`src/rtl/qam_pkg.sv`:
```
// Shared QAM link definitions: default symbol width, idle symbol,
// serializer state encoding and an index-width helper.
package qam_pkg;

    localparam int SYM_BITS_DEF = 2;
    localparam int IDLE_SYM_DEF = 0;

    typedef enum logic {
        IDLE  = 1'b0,
        SHIFT = 1'b1
    } state_t;

    // Width of a counter/index covering 0..n-1, never below 1 bit.
    function automatic int idx_w(input int n);
        return (n > 1) ? $clog2(n) : 1;
    endfunction

endpackage

```
`src/rtl/sym_fifo.sv`:
```
// Synchronous symbol FIFO, DEPTH x WIDTH, first-word fall-through.
// Ports: clock, reset (sync, active-low flush), push, pop, din, dout,
// full, empty. Push on full and pop on empty are ignored.
module sym_fifo
#(
    parameter int DEPTH = 2,
    parameter int WIDTH = 2
) (
    input  logic             clock,
    input  logic             reset,
    input  logic             push,
    input  logic             pop,
    input  logic [WIDTH-1:0] din,
    output logic [WIDTH-1:0] dout,
    output logic             full,
    output logic             empty
);

    localparam int AW = $clog2(DEPTH);

    logic [WIDTH-1:0] mem [DEPTH];
    logic [AW:0]      wr_ptr;
    logic [AW:0]      rd_ptr;

    // Extra pointer bit separates full from empty.
    assign empty = (wr_ptr == rd_ptr);
    assign full  = (wr_ptr[AW] != rd_ptr[AW]) &&
                   (wr_ptr[AW-1:0] == rd_ptr[AW-1:0]);
    assign dout  = mem[rd_ptr[AW-1:0]];

    always_ff @(posedge clock) begin
        if (reset && push && !full) begin
            mem[wr_ptr[AW-1:0]] <= din;
        end
    end

    always_ff @(posedge clock) begin
        if (!reset) begin
            wr_ptr <= '0;
            rd_ptr <= '0;
        end else begin
            if (push && !full) begin
                wr_ptr <= wr_ptr + 1'b1;
            end
            if (pop && !empty) begin
                rd_ptr <= rd_ptr + 1'b1;
            end
        end
    end

endmodule

```
`src/rtl/p2s_symbol_serializer.sv`:
```
// QAM transmit P2S: buffers symbols and shifts them out LSB first,
// each bit held BIT_PERIOD clocks, with strobe/index/start framing.
// Ports: clock, reset (sync, active-low), sym_in/sym_valid/sym_ready,
// ser_out, bit_strobe, bit_idx, sym_start, busy, underrun.
// Option macro P2S_IDLE_FILL_EN: send IDLE_SYM on underrun and stay
// in SHIFT; otherwise an empty FIFO at a symbol boundary returns to IDLE.
module p2s_symbol_serializer
    import qam_pkg::*;
#(
    parameter int                  SYM_BITS   = SYM_BITS_DEF,
    parameter int                  BIT_PERIOD = 4,
    parameter int                  FIFO_DEPTH = 2,
    parameter logic [SYM_BITS-1:0] IDLE_SYM   = SYM_BITS'(IDLE_SYM_DEF)
) (
    input  logic                       clock,
    input  logic                       reset,
    input  logic [SYM_BITS-1:0]        sym_in,
    input  logic                       sym_valid,
    output logic                       sym_ready,
    output logic                       ser_out,
    output logic                       bit_strobe,
    output logic [idx_w(SYM_BITS)-1:0] bit_idx,
    output logic                       sym_start,
    output logic                       busy,
    output logic                       underrun
);

    localparam int IW = idx_w(SYM_BITS);
    localparam int BW = idx_w(BIT_PERIOD);
    localparam logic [BW-1:0] BAUD_MAX = BW'(BIT_PERIOD - 1);
    localparam logic [IW-1:0] IDX_MAX  = IW'(SYM_BITS - 1);

    state_t              state, state_n;
    logic [BW-1:0]       baud_cnt, baud_n;
    logic [IW-1:0]       idx_n, idx_inc;
    logic [SYM_BITS-1:0] shreg, shreg_n, load_sym;
    logic [SYM_BITS-1:0] fifo_dout;
    logic                ser_n, strobe_n, start_n, under_n;
    logic                load, pop, push;
    logic                fifo_full, fifo_empty;

    assign sym_ready = reset & ~fifo_full;
    assign push      = sym_valid & sym_ready;
    assign busy      = (state == SHIFT);
    assign idx_inc   = bit_idx + 1'b1;

    sym_fifo #(
        .DEPTH (FIFO_DEPTH),
        .WIDTH (SYM_BITS)
    ) u_fifo (
        .clock (clock),
        .reset (reset),
        .push  (push),
        .pop   (pop),
        .din   (sym_in),
        .dout  (fifo_dout),
        .full  (fifo_full),
        .empty (fifo_empty)
    );

    always_comb begin
        state_n  = state;
        baud_n   = baud_cnt;
        idx_n    = bit_idx;
        shreg_n  = shreg;
        ser_n    = ser_out;
        strobe_n = 1'b0;
        start_n  = 1'b0;
        under_n  = 1'b0;
        load     = 1'b0;
        load_sym = fifo_dout;
        pop      = 1'b0;
        unique case (state)
            IDLE: begin
                if (!fifo_empty) begin
                    load = 1'b1;
                    pop  = 1'b1;
                end
            end
            SHIFT: begin
                if (baud_cnt != BAUD_MAX) begin
                    baud_n = baud_cnt + 1'b1;
                end else if (bit_idx != IDX_MAX) begin
                    baud_n   = '0;
                    idx_n    = idx_inc;
                    ser_n    = shreg[idx_inc];
                    strobe_n = 1'b1;
                end else if (!fifo_empty) begin
                    load = 1'b1;
                    pop  = 1'b1;
                end else begin
`ifdef P2S_IDLE_FILL_EN
                    load     = 1'b1;
                    load_sym = IDLE_SYM;
                    under_n  = 1'b1;
`else
                    // Park the shifter on the idle pattern.
                    state_n = IDLE;
                    baud_n  = '0;
                    idx_n   = '0;
                    ser_n   = 1'b0;
                    shreg_n = IDLE_SYM;
`endif
                end
            end
            default: state_n = IDLE;
        endcase
        // Symbol start: common to IDLE exit, back-to-back and fill.
        if (load) begin
            state_n  = SHIFT;
            shreg_n  = load_sym;
            ser_n    = load_sym[0];
            idx_n    = '0;
            baud_n   = '0;
            strobe_n = 1'b1;
            start_n  = 1'b1;
        end
    end

    always_ff @(posedge clock) begin
        if (!reset) begin
            state      <= IDLE;
            baud_cnt   <= '0;
            bit_idx    <= '0;
            shreg      <= '0;
            ser_out    <= 1'b0;
            bit_strobe <= 1'b0;
            sym_start  <= 1'b0;
            underrun   <= 1'b0;
        end else begin
            state      <= state_n;
            baud_cnt   <= baud_n;
            bit_idx    <= idx_n;
            shreg      <= shreg_n;
            ser_out    <= ser_n;
            bit_strobe <= strobe_n;
            sym_start  <= start_n;
            underrun   <= under_n;
        end
    end

endmodule

```
`config.mk`:
```
export PLATFORM = asap7
export DESIGN_NAME = p2s_symbol_serializer
export DESIGN_NICKNAME = d
export VERILOG_FILES = /design/src/rtl/qam_pkg.sv /design/src/rtl/sym_fifo.sv /design/src/rtl/p2s_symbol_serializer.sv
export SDC_FILE = /design/constraint.sdc
export NUM_CORES = 1
export LEC_CHECK = 0
export BUFFER_PORTS_ARGS = -buffer_cell BUFx2_ASAP7_75t_R
export CAP_MARGIN = 0
export CORE_ASPECT_RATIO = 0.8
export CORE_UTILIZATION = 25
export CORNER = BC
export DETAILED_ROUTE_END_ITERATION = 10
export GPL_TIMING_DRIVEN = 1
export SLEW_MARGIN = 20
export SYNTH_ARGS = -nofsm -noshare
export SYNTH_HDL_FRONTEND = slang
export SYNTH_SLANG_ARGS = --single-unit
export TNS_END_PERCENT = 20
```
`constraint.sdc`:
```
# times in ps, capacitances in fF
create_clock -name clock -period 170 [get_ports clock]
set_clock_uncertainty 10 [all_clocks]
set_input_delay 51 -clock clock [delete_from_list [all_inputs] [get_ports clock]]
set_output_delay 51 -clock clock [all_outputs]
set_load 1 [all_outputs]
```
==> results.json <==
{
  "relSlewSlack_pct": 87.50,
  "die_h_um": 8.117,
  "ys_warn_count": 1,
  "fin_ws_ps": -24.13,
  "synth_seq_cells": 17,
  "place_congestion": 0.5123,
  "drt_iter0_drc": 6,
  "drt_first_pass_iters": 4,
  "critical_path_class": "reg -> out",
  "fp.dieW_um": 9.646,
  "nNetsFinal": 118,
  "grt.total_usage_pct": 3.348,
  "drc": 0,
  "vias": 800,
  "crit_family": "flip-flops",
  "leakagePower_nw": 9.278,
  "dr_wl_m4_um": 13,
  "clock_path_buffers": 2,
  "reg2reg_depth": 5,
  "cts_sinks": 17,
  "p_per_area_nw_per_um2": 41210,
  "finalCritPeriodShare_pct": 114.2,
  "path_cells": "XOR2x2 > OA21x2 > BUFx3",
  "ant_nets": 0,
  "holdPathStages": 2,
  "final_hold_viol_count": 0,
  "finalPower_mw": 0.6128,
  "clock.fmax_mhz": 5151,
  "final_core_util_pct": 32.88,
  "cts_buffers": 3,
  "area.sequential_um2": 4.957,
  "cpMaxStageDelayCell": "DFFHQNx1",
  "wl_per_cell_um": 1.192,
  "dr.max_layer_used": "M5",
  "r2r_slack_ps": -2,
  "synth_cell_types": 25,
  "required_ps": 109,
  "maxCapViolations": 0,
  "multi_input_area_um2": 5.963,
  "hold_end": "u_fifo.mem[0][1]$_DFFE_PP_",
  "cts-root-buf": "BUFx2",
  "worst_slew_pin_slew_ps": 40.01,
  "initial_core_util_pct": 25.85,
  "holdCritStartpoint": "sym_in[1]",
  "port-buffer-count": 10,
  "worst_ir_drop_vdd_mv": 6.840,
  "hold_class": "in -> reg",
  "fin_crit_ps": 194.1,
  "tns_ps": -31.41,
  "grt_max_degree": 10,
  "synth_nets": 94,
  "start_kind": "flip-flop",
  "synthesis.area_um2": 11.69,
  "core_um2": 45.23,
  "routed_wl_um": 186,
  "area_growth_pct": 27.18,
  "worstPathArrival_ps": 133,
  "diodes": 0,
  "violations": "negative setup slack",
  "drive_gt1_share_pct": 45.54,
  "vias_per_cell": 5.128,
  "avgSynthCellArea_um2": 0.1314,
  "tritoncts": "done",
  "syn_inst": 89,
  "wl_m2_um": 85,
  "route.m3.wl_um": 84,
  "grt_pass1_vias": 799,
  "h-tree-depth": 1,
  "reg2reg_to": "u_fifo.wr_ptr[0]$_SDFFE_PN0P_",
  "fp-row-count": 22,
  "status": "complete, but fails checks",
  "grt_overflow": 0,
  "slew_viol_final": 0,
  "setup_viol": 4,
  "yosysSeqAreaShare_pct": 42.39,
  "clk_transition_reported_paths_ps": 20,
  "grt_pass1_wl_um": 332,
  "critPathMaxFanout": 3,
  "worst_setup_path_end_kind": "output port",
  "r2r-start": "u_fifo.rd_ptr[1]$_SDFFE_PN0P_",
  "rsz0062_at_grt": "true",
  "hpwlAfterDp_um": 152.8,
  "num-fill-cells": 228,
  "clock_latency_ps": 33,
  "slowest_delay_ps": 44,
  "critPathBufInv": 1,
  "dieArea_um2": 78.30,
  "ios": 12
}
[cell usage after synthesis]
cell type,n,area [µm²]
NOR2x1,3,0.2624
AO32x1,2,0.2333
AOI22x1,1,0.1458
NAND2x1,7,0.6124
XNOR2x2,2,0.3208
AO21x1,7,0.6124
XOR2x2,2,0.3208
OR3x1,3,0.2624
AND3x1,6,0.5249
INVx2,1,0.05832
XNOR2x1,1,0.1750
INVx1,10,0.4374
OR2x2,1,0.08748
OA211x2,4,0.4666
TIELOx1,1,0.04374
AOI21x1,2,0.2333
DFFHQNx1,17,4.957
BUFx2,2,0.1458
AND3x2,1,0.1021
AND2x2,4,0.3499
AND4x1,1,0.1021
NAND3x1,1,0.1604
OAI21x1,1,0.1166
OA21x2,8,0.8165
BUFx6f,1,0.1458
[stage by stage]
| stage | std cells | instance area, µm² | hold slack [ps] | setup slack, ps |
|---|---|---|---|---|
| 6_report | 156 | 14.87 | 21.96 | -24.13 |
| 5_1_grt | 156 | 14.87 | 20.42 | -28.41 |
| 4_1_cts | 156 | 14.87 | 21.10 | -25.31 |
| 3_5_place_dp | 149 | 14.26 | 36.35 | 1.138 |
| 3_3_place_gp | 149 | 14.26 | 35.62 | 3.013 |
| 2_1_floorplan | 89 | 11.75 | 33.95 | 0.1856 |
[sequential cells by signal (all words and copies together), names as in the netlist, named ones only]
signal	cells
u_fifo.mem	4
baud_cnt	2
u_fifo.rd_ptr	2
u_fifo.wr_ptr	2
bit_idx	1
bit_strobe	1
busy	1
ser_out	1
shreg	1
sym_start	1
[kinds of logic after synthesis]
| group | synth area share, % |
|---|---|
| DFF | 42.39 |
| buffers and inverters | 6.733 |
| AOI/OAI and AO/OA | 22.44 |
| other | 0.3741 |
| xor gates and xnor gates | 6.983 |
| and+or+nand+nor | 21.07 |
[metal layers]
| layer | up-vias | track usage, % |
|---|---|---|
| M1 | 341 | - |
| M2 | 428 | 7.453 |
| M3 | 25 | 6.391 |
| M4 | 6 | 1.942 |
| M5 | 0 | 0.5985 |
| M6 | 0 | 0 |
| M7 | - | 0 |
[power breakdown]
part	internal [mW]	switching, mW	total (mW)
registers	0.228	0.0290	0.257
clock network	0.0315	0.0461	0.0775
logic	0.158	0.121	0.278
[layout by cell type, fill, tap and decap left out, drive strengths merged]
master | netlist | final
OA21 | 8 | 8
AND2 | 4 | 4
AND3 | 7 | 7
NOR2 | 3 | 3
AO32 | 2 | 2
AOI22 | 1 | 1
NAND2 | 7 | 7
INV | 11 | 11
DFFHQN | 17 | 17
TIELO | 1 | 1
AND4 | 1 | 1
OR2 | 1 | 1
BUF | 3 | 26
OR3 | 3 | 3
AO21 | 7 | 7
NAND3 | 1 | 1
XOR2 | 2 | 2
XNOR2 | 3 | 3
OA211 | 4 | 4
OAI21 | 1 | 1
AOI21 | 2 | 2
[worst max path at each step]
| stage | cells past startpoint | start | slack [ps] | to |
|---|---|---|---|---|
| finish | 3 | u_fifo.rd_ptr[0]$_SDFFE_PN0P_ | -24 | sym_ready |
| global route | 3 | u_fifo.rd_ptr[0]$_SDFFE_PN0P_ | -28 | sym_ready |
| CTS | 3 | u_fifo.rd_ptr[0]$_SDFFE_PN0P_ | -25 | sym_ready |
| detailed placement | 4 | u_fifo.wr_ptr[0]$_SDFFE_PN0P_ | 1 | u_fifo.wr_ptr[0]$_SDFFE_PN0P_ |
| global placement | 4 | u_fifo.rd_ptr[1]$_SDFFE_PN0P_ | 3 | u_fifo.wr_ptr[0]$_SDFFE_PN0P_ |
| floorplan | 5 | u_fifo.rd_ptr[1]$_SDFFE_PN0P_ | 0.2 | u_fifo.wr_ptr[0]$_SDFFE_PN0P_ |
[cell type report]
| cell class | instances | share of cell area, % |
|---|---|---|
| Clock buffer | 4 | 1.961 |
| Inverter | 11 | 3.431 |
| Multi-Input combinational cell | 57 | 40.10 |
| Sequential cell | 17 | 33.33 |
| Tap cell | 44 | 8.627 |
| Tie cell | 1 | 0.2941 |
| Timing Repair Buffer | 22 | 12.25 |
[repair_timing]
action	4_1_cts	5_1_grt
pin swaps	2	2
setup buffers	3	0
hold buffers	0	0
endpoints found under the setup margin	3	8
gates cloned	0	0
resized for setup	4	0
Power figures use the tool's default switching activity.
